<file path="config.mk">
export PLATFORM = asap7
export DESIGN_NAME = sat_counter
export DESIGN_NICKNAME = d
export VERILOG_FILES = /design/src/rtl/sat_counter.sv
export SDC_FILE = /design/constraint.sdc
export NUM_CORES = 1
export LEC_CHECK = 0
export ABC_AREA = 1
export BUFFER_PORTS_ARGS = -buffer_cell BUFx2_ASAP7_75t_R
export CELL_PAD_IN_SITES_DETAIL_PLACEMENT = 2
export CELL_PAD_IN_SITES_GLOBAL_PLACEMENT = 2
export CORE_ASPECT_RATIO = 1.2
export CORE_MARGIN = 2
export CORE_UTILIZATION = 35
export CORNER = TC
export DETAILED_ROUTE_END_ITERATION = 6
export GPL_ROUTABILITY_DRIVEN = 0
export PLACE_DENSITY_LB_ADDON = 0.05
export SLEW_MARGIN = 20
export SYNTH_ARGS = -nofsm -noshare
export SYNTH_HDL_FRONTEND = slang
export SYNTH_SLANG_ARGS = --single-unit
</file>
<file path="constraint.sdc">
# times in ps, capacitances in fF
create_clock -name clk -period 310 [get_ports clk]
set_clock_uncertainty 20 [all_clocks]
set_input_delay 15.5 -clock clk [delete_from_list [all_inputs] [get_ports clk]]
set_output_delay 15.5 -clock clk [all_outputs]
set_load 5 [all_outputs]
</file>
<file path="src/rtl/sat_counter.sv">
// sat_counter
// Up-counter that sticks at its all-ones value instead of wrapping.
//   clk   : rising-edge clock
//   rst_n : asynchronous active-low reset, count -> 0
//   clr   : synchronous clear, wins over inc
//   inc   : advance by one unless already saturated
//   count : current value
module sat_counter #(
  parameter int W = 8
) (
  input  logic         clk,
  input  logic         rst_n,
  input  logic         clr,
  input  logic         inc,
  output logic [W-1:0] count
);

  logic [W-1:0] r_count;

  // Clear takes priority so a restart always begins from zero, even if an
  // increment request arrives in the same cycle.
  always_ff @(posedge clk or negedge rst_n) begin
    if (!rst_n) begin
      r_count <= '0;
    end else if (clr) begin
      r_count <= '0;
    end else if (inc && (r_count != '1)) begin
      r_count <= r_count + 1'b1;
    end
  end

  assign count = r_count;

endmodule

</file>
* Word level (Yosys, flattened, before mapping)
Cells that the tools add are included.
** Word-level totals
- Word-level logic and storage cells :: 7
- Flip-flop bits (word level) :: 8
- Input port bits :: 4
- Output and inout bits :: 8
** Operators by class
- Reduce and logical (&&, ||, !) cells :: 2
- Equal/unequal tests :: 1
- $add $sub $neg :: 1
- Mux-type cells :: 2
** Operators by type and width (number)
- two-way mux 8 bit :: 2
- adder 8 x 1 -> 8 bit (second input constant) :: 1
- != test 8 bit (second input constant) :: 1
- nonzero test 2 bit :: 1
- logical AND 1 bit :: 1

* Longest topological paths before layout
Gate-level depths: netlist of the first run.
- Depth in word-level cells :: 4
- Depth in mapped cells :: 6
- Mapped depth without buffers :: 6

* Worst setup path before layout of the first run
No wires, ideal clock.
- Path kind :: register -> register
- From :: register r_count[4], in the netlist count[4]
- To :: register r_count[0], in the netlist count[0]
- Buffers on the path :: 0
- Slack :: 79.1 ps
- Cell stages (with the launch flop) :: 6
- Library setup time :: 22.1 ps
- Required time :: 267.9 ps
- Arrival time :: 188.8 ps
- Period minus slack after synthesis :: 230.9 ps
- Path through :: DFFASRHQNx1 > NOR2x2 > NAND2x2 > OAI21x1 > XOR2x1 > NOR2x2
** On the way
- Cells in the longest elaborated chain, start to end :: 3
** RTL lines
- from (decl) :: line 18 : logic [W-1:0] r_count;
- from (signal assigned) :: line 28 : r_count <= r_count + 1'b1;
- != test 8 bit :: line 27 : end else if (inc && (r_count != '1)) begin
- logical AND 1 bit :: line 27
- nonzero test 2 bit (no line)
Every way passes these cells.
A chain may end at the register's enable or synchronous reset.

* Worst setup path in the final report of the first run
Ends and elaborated chain as after synthesis.

==> summary.md, run 1 <==
| Metric | Value |
|---|---|
| CTS tree | `built` |
| R2R Path Start | `count[4]` |
| Sequential fraction of the synthesis area | `35.7%` |
| Hold Startpoint | `inc` |
| Syn Inst Count | `63` |
| Final WL | `189 µm` |
| # diodes | `0` |
| Max Fclk | `4170 MHz` |
| Row cnt | `19` |
| Most frequent cells in the layout | `BUFx2 (20), INVx1 (12), DFFASRHQNx1 (8), TIEHIx1 (8), NOR2x1 (7)` |
| Adder-cell area share of the yosys netlist | `0%` |
| Initial Util | `37.4%` |
| Die area | `79.9 µm²` |
| GRT Util Overall | `3.18%` |
| XOR/XNOR Fraction of Synth Area | `2.06%` |
| Cell family with most CP delay | `flip-flops` |
| CP Launch Type | `flop` |
| Final Max Slew Viols | `0` |
| CTS Buf Count | `3` |
| Layout area overhead | `32.8%` |
| Clock sink count | `8` |
| Crit path depth | `5` |
| Post-CTS setup buffer count | `0` |
| Wirelength per Cell | `1.49 µm` |
| IO buf count | `11` |
| DR iter-0 viols | `10` |
| Capturing point of the worst reg2reg path | `count[0]` |
| Number of fill cells in the layout | `185` |
| Die Ht | `9.40 µm` |
| Post-synth cell types | `20` |
| Compound-gate portion of the synthesized area | `24.4%` |
| Combinational family with the most area after synthesis | `simple AND/OR/NAND/NOR gates` |
| Critical Path AT | `240 ps` |
| Nets | `95` |
| Hold Path Sink | `count[3]` |
| Max reg flops | `8` |
| WP buf/inv | `0` |
| WHS Path Cells | `4` |
| # DRC | `0` |
| Io pins | `12` |
| Max Cap Viol | `0` |
| CORE AREA | `22.7 µm²` |
| Most used cell, CP | `NOR2x2` |
| Overflow after GRT | `0` |
| Max clock buf depth | `2` |
| WHS | `1.22 ps` |
| DRT Pass-1 Iters | `3` |
| Largest net degree at the start of global routing | `9` |
| PD cells | `4970 mW/mm²` |
| Share of layout cells above drive strength 1 | `34.8%` |
| Final Hold Fails | `0` |
| CP Capture Type | `flop` |
| Dpl hpwl | `145 µm` |
| Final setup fails | `0` |
| Crit Path Category | `flop to flop` |
| Placed Cells | `118` |
| Reg clk slew, reported paths | `15 ps` |
| Worst R2R Setup Slack | `70 ps` |
| Via Count | `625` |
| Wire length on M2 | `73 µm` |
| Slowest CP cell | `DFFASRHQNx1` |
| Worst path max stage delay | `79 ps` |
| Crit-path cells | `NOR2x2 > NAND2x2 > OAI21x1 > XOR2x1 > NOR2x2` |
| # H-tree levels | `1` |
| Mapped Avg Cell Area | `0.135 µm²` |
| Status | `finished clean` |
| WP data required | `310 ps` |
| Simple-Gate Fraction of Synth Area | `29.5%` |
| Asr flop ratio synth | `100%` |
| Die X | `8.50 µm` |
| Slew headroom | `81.1%` |
| Fin crit share | `77.4%` |
| CTS resizes | `0` |
| Total power | `0.0561 mW` |
| Hold crit path type | `input pin to flop` |
| Worst R2R Path Depth | `5` |
| CP Max Fanout | `4` |
| Filler-free cell count of the finished design | `127` |
| Post-route minimum period | `240 ps` |
| Top FF cell, synth | `DFFASRHQNx1` |
| VDD IR-drop max | `1.87 mV` |
| Commonest non-fill, non-tap cell in the layout | `BUFx2` |
| M3 routed WL | `92 µm` |
| Vias per cell | `4.92` |
| First-pass GRT wire length | `312 µm` |
| YS warnings | `1` |
| Clock latency on the worst-skew pair | `38 ps` |
| Yosys reg bits | `8` |
| M4 wire len | `15 µm` |
| Synth Cell Area | `8.50 µm²` |
| Final TNS setup | `0 ps` |
| Worst Tran Pin Value | `60.3 ps` |
| Unrepaired setup endpoints after global routing | `no` |
| Routed Antenna Nets | `0` |
| CTS root buffer | `BUFx2` |
| Vias in the first global route | `641` |
| Pleak | `7.10 nW` |
==> synthesized netlist by cell type (2+ instances only) <==
master,n,area share (%)
AND3x1,2,2.1
AOI211x1,2,4.1
AOI21x1,5,6.9
DFFASRHQNx1,8,36
INVx1,12,6.2
NAND2x1,4,4.1
NAND2x2,2,3.4
NAND3x1,2,3.8
NOR2x1,7,7.2
NOR2x2,3,5.1
OA21x2,2,2.4
OAI21x1,6,8.2
==> final cells by class <==
class | count | area (µm²) | share of cell area (%)
clock buffers | 3 | 0.219 | 1.94
inverters | 13 | 0.583 | 5.17
multi-input cells | 40 | 4.75 | 42.1
flip-flops and latches | 8 | 3.03 | 26.9
well taps | 38 | 1.11 | 9.82
tie cells | 8 | 0.350 | 3.10
repair buffers | 17 | 1.24 | 11.0
==> worst max-delay path by stage <==
stage	startpoint	to	slack [ps]
6_report	count[4]	count[0]	70
2_1_floorplan	count[4]	count[0]	79
4_1_cts	count[4]	count[0]	69
3_5_place_dp	count[4]	count[0]	72
3_3_place_gp	count[4]	count[0]	76
5_1_grt	count[4]	count[0]	61
==> repair_timing <==
item / 4_1_cts / 5_1_grt
hold endpoints to repair: 12 / 0
setup endpoints to repair: 0 / 0
hold buffers: 6 / 0
==> through the flow <==
step | utilization, % | cell area [µm²] | worst slack [ps]
after detailed placement | 46.8 | 10.6 | 72.5
final | 49.7 | 11.3 | 70.1
after global routing | 49.7 | 11.3 | 61.4
after floorplan | - | 8.81 | 79.1
after CTS | 49.7 | 11.3 | 69.3
after global placement | 46.8 | 10.6 | 75.9
==> report_power, final <==
part / switching, mW / leakage [nW] / total [mW] / internal [mW]
Combinational: 0.00969 / 5.72 / 0.0147 / 0.00501
Sequential: 0.00168 / 1.18 / 0.0214 / 0.0197
Clock: 0.0101 / 0.205 / 0.0200 / 0.00988
Total: 0.0215 / 7.10 / 0.0561 / 0.0346
==> routing by layer <==
layer	share of wire, %	up-vias	global-route usage, %
M7	0	-	0
M6	0	0	0
M5	3.7	0	1.55
M4	7.9	10	1.70
M3	49	28	6.11
M2	39	347	6.23
M1	-	240	-
==> cells by family after synthesis <==
group	Yosys count
XOR/XNOR	1
AND/OR/NAND/NOR	23
flip-flops	8
other	1
buffers and inverters	14
AO/OA/AOI/OAI	16
==> tightest hold or removal path, stage by stage <==
cell      delay (ps)
BUFx2             20
AO31x2            21
INVx1              7
AOI211x1           8
Note: power is estimated with default switching activity, not from simulation.
==> inputs of run 2 (changes only) <==
--- a/config.mk
+++ b/config.mk
@@ -11,7 +11,7 @@
 export CELL_PAD_IN_SITES_GLOBAL_PLACEMENT = 2
 export CORE_ASPECT_RATIO = 1.2
 export CORE_MARGIN = 2
-export CORE_UTILIZATION = 35
+export CORE_UTILIZATION = 31
 export CORNER = TC
 export DETAILED_ROUTE_END_ITERATION = 6
 export GPL_ROUTABILITY_DRIVEN = 0
==> constraint.sdc (replaced) <==
# times in ps, capacitances in fF
create_clock -name clk -period 200 [get_ports clk]
set_clock_uncertainty 20 [all_clocks]
set_input_delay 10 -clock clk [delete_from_list [all_inputs] [get_ports clk]]
set_output_delay 10 -clock clk [all_outputs]
set_load 5 [all_outputs]
==> run 2 against run 1 <==
Compared with the run above:
- the run now ends with setup timing unresolved
- clock power increased by 59%
- first-iteration DRC count fell by 60%
- hold slack better by 2.4 ps
- worst setup slack got worse by 94 ps
==> summary.md, run 2 (synthesis gave the netlist of run 1 again) <==
| Metric | Value |
|---|---|
| Status | `finished, violations left` |
| Failing checks | `setup timing` |
| Post-route minimum period | `224 ps (-16.0 ps)` |
| WP data required | `200 ps (-110 ps)` |
| Dpl hpwl | `172 µm (+18%)` |
| PD cells | `6910 mW/mm² (+39%)` |
| Most frequent cells in the layout | `BUFx3 (17), BUFx2 (13), DFFASRHQNx1 (8), TIEHIx1 (8)` |
| Clock latency on the worst-skew pair | `38 ps (about the same)` |
| CP Launch Point | `count[4]` |
| Crit-path cells | `BUFx3 > NOR2x2 > NAND2x2 > OAI21x1 > XOR2x1 > NOR2x2` |
| Capturing point of the worst reg2reg path | `count[0]` |
| CTS root buffer | `BUFx2` |
| CORE AREA | `25.4 µm² (+12%)` |
| Critical Path AT | `224 ps (-16 ps)` |
| Crit Path Category | `flop to flop` |
| Overflow after GRT | `0 (unchanged)` |
| Slowest CP cell | `DFFASRHQNx1` |
| DR iter-0 viols | `4 (-6)` |
| DRT Pass-1 Iters | `2 (-1)` |
| Max clock buf depth | `2 (unchanged)` |
| WHS | `3.62 ps (+2.40 ps)` |
| Largest net degree at the start of global routing | `9 (unchanged)` |
| Vias in the first global route | `730 (+14%)` |
| Final Max Slew Viols | `0 (unchanged)` |
| Routed Antenna Nets | `0 (unchanged)` |
| CP Max Fanout | `3 (-1)` |
| Max Fclk | `4470 MHz (+7.2%)` |
| Hold crit path type | `input pin to flop` |
| Wirelength per Cell | `1.57 µm (+5.8%)` |
| Pleak | `13.2 nW (+86%)` |
| Io pins | `12 (unchanged)` |
| CP endpoint | `count[0]` |
| Die Ht | `9.74 µm (+3.6%)` |
| Via Count | `689 (+10%)` |
| Final TNS setup | `-115 ps (-115 ps)` |
| Slew headroom | `82.1% (+0.92 points)` |
| PnR worst setup slack | `-23.9 ps (-94.0 ps)` |
| Max reg flops | `8 (unchanged)` |
| Total power | `0.0962 mW (+71%)` |
| Final setup fails | `9 (+9)` |
| Worst Tran Pin Value | `57.4 ps (-2.95 ps)` |
| Worst R2R Path Depth | `6 (+1)` |
| # H-tree levels | `1 (unchanged)` |
| Worst path max stage delay | `60 ps (-19 ps)` |
| Row cnt | `20 (+1)` |
| Reg clk slew, reported paths | `16 ps (about the same)` |
| R2R Path Start | `count[4]` |
| Unrepaired setup endpoints after global routing | `yes` |
| Layout area overhead | `63.6%` |
| Vias per cell | `4.66 (-5.4%)` |
| Most used cell, CP | `NOR2x2` |
| Final Hold Fails | `0 (unchanged)` |
| CTS tree | `built` |
| CP Capture Type | `flop` |
| Fin crit share | `112% (+35 points)` |
| Final WL | `233 µm (+23%)` |
| Commonest non-fill, non-tap cell in the layout | `BUFx3` |
| Initial Util | `33.5% (-3.9 points)` |
| Nets | `114 (+20%)` |
| Worst R2R Setup Slack | `-24 ps (-94 ps)` |
| Max Cap Viol | `0 (unchanged)` |
| VDD IR-drop max | `2.11 mV (+13%)` |
| GRT Util Overall | `3.24% (+0.057 points)` |
| Clock sink count | `8 (unchanged)` |
| WP buf/inv | `1 (+1)` |
| Crit path depth | `6 (+1)` |
| # DRC | `0 (unchanged)` |
| Die area | `85.5 µm² (+7.0%)` |
| CP Launch Type | `flop` |
| Share of layout cells above drive strength 1 | `54.6% (+20 points)` |
| Die X | `8.78 µm (+3.3%)` |
| # diodes | `0 (unchanged)` |
| CTS Buf Count | `3 (unchanged)` |
| Cell family with most CP delay | `flip-flops` |
| First-pass GRT wire length | `345 µm (+11%)` |
| IO buf count | `11 (unchanged)` |
| Core Util, Final | `54.8% (+5.1 points)` |
==> run 2: cell types whose count changed in the layout (fill, tap and decap cells not counted), sizes merged <==
cell,previous run,this run
BUF,20,39
==> run 2: metrics by stage <==
step / area (µm²) / std cells / worst slack (ps)
6_report: 13.9 / 148 / -23.9
5_1_grt: 13.9 / 148 / -31.1
4_1_cts: 13.3 / 146 / -21.3
3_5_place_dp: 11.8 / 132 / -25.3
3_3_place_gp: 11.8 / 132 / -21.3
2_1_floorplan: 8.85 / 70 / -29.6
==> run 2: layer usage <==
| layer | routed length (µm) | vias up | GRT usage (%) |
|---|---|---|---|
| M1 | - | 278 | - |
| M2 | 82 | 383 | 5.63 |
| M3 | 133 | 19 | 7.21 |
| M4 | 12 | 9 | 1.48 |
| M5 | 5 | 0 | 1.27 |
| M6 | 0 | 0 | 0 |
| M7 | 0 | - | 0 |
==> run 2: worst min path at each step <==
stage	from	end	slack [ps]	depth (start not counted)
4_1_cts	clr	count[7]	3	4
6_report	clr	count[7]	4	4
3_3_place_gp	rst_n	count[0]	-9	1
5_1_grt	clr	count[7]	4	4
3_5_place_dp	rst_n	count[0]	-8	1
2_1_floorplan	rst_n	count[0]	-31	0
==> run 2: final cells by class <==
cell class              count  area [µm²]
clock buffers               3       0.219
flip-flops and latches      8        3.03
repair buffers             36        3.59
tie cells                   8       0.350
multi-input cells          40        4.81
well taps                  40        1.17
inverters                  13       0.744
fillers                   190        11.5
==> run 2: worst reg2reg max path, stage delays in order, from the launching register on <==
cell and delay, ps:
DFFASRHQNx1 60, BUFx3 23, NOR2x2 13, NAND2x2 20, OAI21x1 23, XOR2x1 34
NOR2x2 12
==> run 2: where the power goes <==
part           internal (mW)  total [mW]  switching, mW
logic                 0.0140      0.0319         0.0178
registers             0.0306      0.0325        0.00191
clock network         0.0154      0.0318         0.0165
==> run 2: timing repair <==
item / 4_1_cts / 5_1_grt
setup buffers: 4 / 2
setup endpoints to repair: 11 / 16
hold buffers: 7 / 0
pin swaps: 7 / 4
gates resized for setup: 17 / 15
hold endpoints to repair: 15 / 0
==> inputs of run 3 (changes only) <==
--- a/config.mk
+++ b/config.mk
@@ -6,12 +6,12 @@
 export NUM_CORES = 1
 export LEC_CHECK = 0
 export ABC_AREA = 1
-export BUFFER_PORTS_ARGS = -buffer_cell BUFx2_ASAP7_75t_R
+export BUFFER_PORTS_ARGS = -buffer_cell BUFx3_ASAP7_75t_R
 export CELL_PAD_IN_SITES_DETAIL_PLACEMENT = 2
 export CELL_PAD_IN_SITES_GLOBAL_PLACEMENT = 2
 export CORE_ASPECT_RATIO = 1.2
 export CORE_MARGIN = 2
-export CORE_UTILIZATION = 31
+export CORE_UTILIZATION = 37
 export CORNER = TC
 export DETAILED_ROUTE_END_ITERATION = 6
 export GPL_ROUTABILITY_DRIVEN = 0
==> constraint.sdc (replaced) <==
# times in ps, capacitances in fF
create_clock -name clk -period 290 [get_ports clk]
set_clock_uncertainty 20 [all_clocks]
set_input_delay 14.5 -clock clk [delete_from_list [all_inputs] [get_ports clk]]
set_output_delay 14.5 -clock clk [all_outputs]
set_load 5 [all_outputs]
==> run 3 against run 2 <==
Compared with the run above:
- the run now ends clean
- flip-flop and latch count stayed put
- worst setup slack better by 73 ps
- die area is 9.4% lower
- design area is 18% lower
- sequential share of layout area is 4.7 points higher
- clock power is 32% lower
- hold slack worse by 1.3 ps
- sequential power is 29% lower
- combinational power is 48% lower
- critical path type unchanged
- largest cell class unchanged
==> summary.md, run 3 (synthesis gave the netlist of run 1 again) <==
| Metric | Value |
|---|---|
| Routed Antenna Nets | `0 (unchanged)` |
| Final WL | `198 µm (-15%)` |
| Most frequent cells in the layout | `INVx1 (12), BUFx3 (11), BUFx2 (10)` |
| # H-tree levels | `1 (unchanged)` |
| VDD IR-drop max | `1.73 mV (-18%)` |
| Clock latency on the worst-skew pair | `38 ps (about the same)` |
| WP data required | `291 ps (+91 ps)` |
| Pre-CTS WS | `48.3 ps (+73.6 ps)` |
| Hold Path Sink | `count[5]` |
| Max Fclk | `4160 MHz (-7.0%)` |
| Vias in the first global route | `644 (-12%)` |
| WHS Path Cells | `5 (+1)` |
| Clock sink count | `8 (unchanged)` |
| Max reg flops | `8 (unchanged)` |
| Layout area overhead | `34.8%` |
| Crit Path Category | `flop to flop` |
| Via Count | `599 (-13%)` |
| DRT Pass-1 Iters | `2 (unchanged)` |
| Post-Layout Inst Area | `11.5 µm² (-18%)` |
| Vias per cell | `4.75 (+2.1%)` |
| CTS resizes | `0 (-17)` |
| Status | `finished clean` |
| Die Ht | `9.25 µm (-5.0%)` |
| CP Capture Type | `flop` |
| Final TNS setup | `0 ps (+115 ps)` |
| Commonest non-fill, non-tap cell in the layout | `INVx1` |
| Hold Startpoint | `clr` |
| Final Max Slew Viols | `0 (unchanged)` |
| Hold crit path type | `input pin to flop` |
| CTS Buf Count | `3 (unchanged)` |
| Unrepaired setup endpoints after global routing | `no` |
| Total placed instance area | `10.7 µm² (-8.9%)` |
| # DRC | `0 (unchanged)` |
| # diodes | `0 (unchanged)` |
| Pleak | `7.74 nW (-41%)` |
| Final Hold Fails | `0 (unchanged)` |
| CP Max Fanout | `4 (+1)` |
| Worst Tran Pin Value | `62.4 ps (+5.00 ps)` |
| Post-route minimum period | `241 ps (+16.7 ps)` |
| GRT Util Overall | `3.44% (+0.20 points)` |
| CP Launch Type | `flop` |
| CTS tree | `built` |
| R2R Path Start | `count[4]` |
| Io pins | `12 (unchanged)` |
| Nets | `96 (-16%)` |
| IO buf count | `11 (unchanged)` |
| Final setup fails | `0 (-9)` |
| Worst R2R Setup Slack | `49 ps (+73 ps)` |
| Max clock buf depth | `2 (unchanged)` |
| DR iter-0 viols | `13 (+9)` |
| Share of layout cells above drive strength 1 | `35.6% (-19 points)` |
| Worst R2R Path Depth | `5 (-1)` |
| Largest net degree at the start of global routing | `9 (unchanged)` |
| Reg clk slew, reported paths | `16 ps (about the same)` |
| Die area | `77.5 µm² (-9.4%)` |
| Row cnt | `18 (-10%)` |
| CTS root buffer | `BUFx2` |
| Critical Path AT | `242 ps (+18 ps)` |
| Overflow after GRT | `0 (unchanged)` |
| PD cells | `5330 mW/mm² (-23%)` |
| CORE AREA | `21.0 µm² (-17%)` |
| Die X | `8.38 µm (-4.6%)` |
| PnR worst setup slack | `49.4 ps (+73.3 ps)` |
| Wirelength per Cell | `1.57 µm (-0.18%)` |
| Slew headroom | `80.5% (-1.6 points)` |
| Capturing point of the worst reg2reg path | `count[0]` |
| First-pass GRT wire length | `328 µm (-4.9%)` |
| Fin crit share | `83.0% (-29 points)` |
| Core Util, Final | `54.6% (-0.24 points)` |
| Dpl hpwl | `156 µm (-9.2%)` |
| Initial Util | `40.5% (+7.0 points)` |
| Total power | `0.0611 mW (-37%)` |
| Max Cap Viol | `0 (unchanged)` |
==> run 3: cell types whose count changed in the layout (fill, tap and decap cells not counted), moves of 2 or more <==
| cell | previous run | this run |
|---|---|---|
| INVx1 | 4 | 12 |
| BUFx6f | 6 | 0 |
| INVx2 | 7 | 1 |
| BUFx2 | 13 | 10 |
| BUFx3 | 17 | 11 |
| BUFx4f | 2 | 0 |
==> run 3: how the worst max path moves through the flow <==
| stage | from | endpoint | cells after the start |
|---|---|---|---|
| global placement | count[1] | count[4] | 6 |
| floorplan | count[4] | count[0] | 5 |
| CTS | count[4] | count[0] | 5 |
| global route | count[4] | count[0] | 5 |
| finish | count[4] | count[0] | 5 |
| detailed placement | count[4] | count[0] | 5 |
==> run 3: report_power, final <==
group	leakage (nW)	switching [mW]	internal (mW)
registers	1.18	0.00186	0.0211
logic	6.36	0.0104	0.00623
clock network	0.205	0.0109	0.0106
==> run 3: per-layer routing <==
layer | up-vias | wire length (µm) | global-route usage, %
M7 | - | 0 | 0
M6 | 0 | 0 | 0
M5 | 0 | 3 | 1.10
M4 | 9 | 12 | 1.34
M3 | 22 | 111 | 7.50
M2 | 326 | 71 | 6.59
M1 | 242 | - | -
==> run 3: repair_timing <==
item | in CTS | in global routing
hold endpoints to repair | 13 | 0
hold buffers | 7 | 0
setup buffers | 0 | 0
==> run 3: worst max-delay path, stage by stage (launching register included) <==
cell         delay (ps)
DFFASRHQNx1          80
NOR2x2               32
NAND2x2              24
OAI21x1              23
XOR2x1               33
NOR2x2               11
==> run 3: final cells by class <==
cell class	count	area [µm²]
Inverter	13	0.583
Tie cell	8	0.350
Sequential cell	8	3.03
Multi-Input combinational cell	40	4.75
Clock buffer	3	0.219
Tap cell	36	1.05
Fill cell	163	9.54
Timing Repair Buffer	18	1.47
==> run 3: through the flow <==
| step | hold slack (ps) | instances |
|---|---|---|
| 2_1_floorplan | -26.7 | 70 |
| 3_3_place_gp | -8.70 | 116 |
| 3_5_place_dp | -8.84 | 116 |
| 4_1_cts | 3.12 | 126 |
| 5_1_grt | 3.36 | 126 |
| 6_report | 2.31 | 126 |
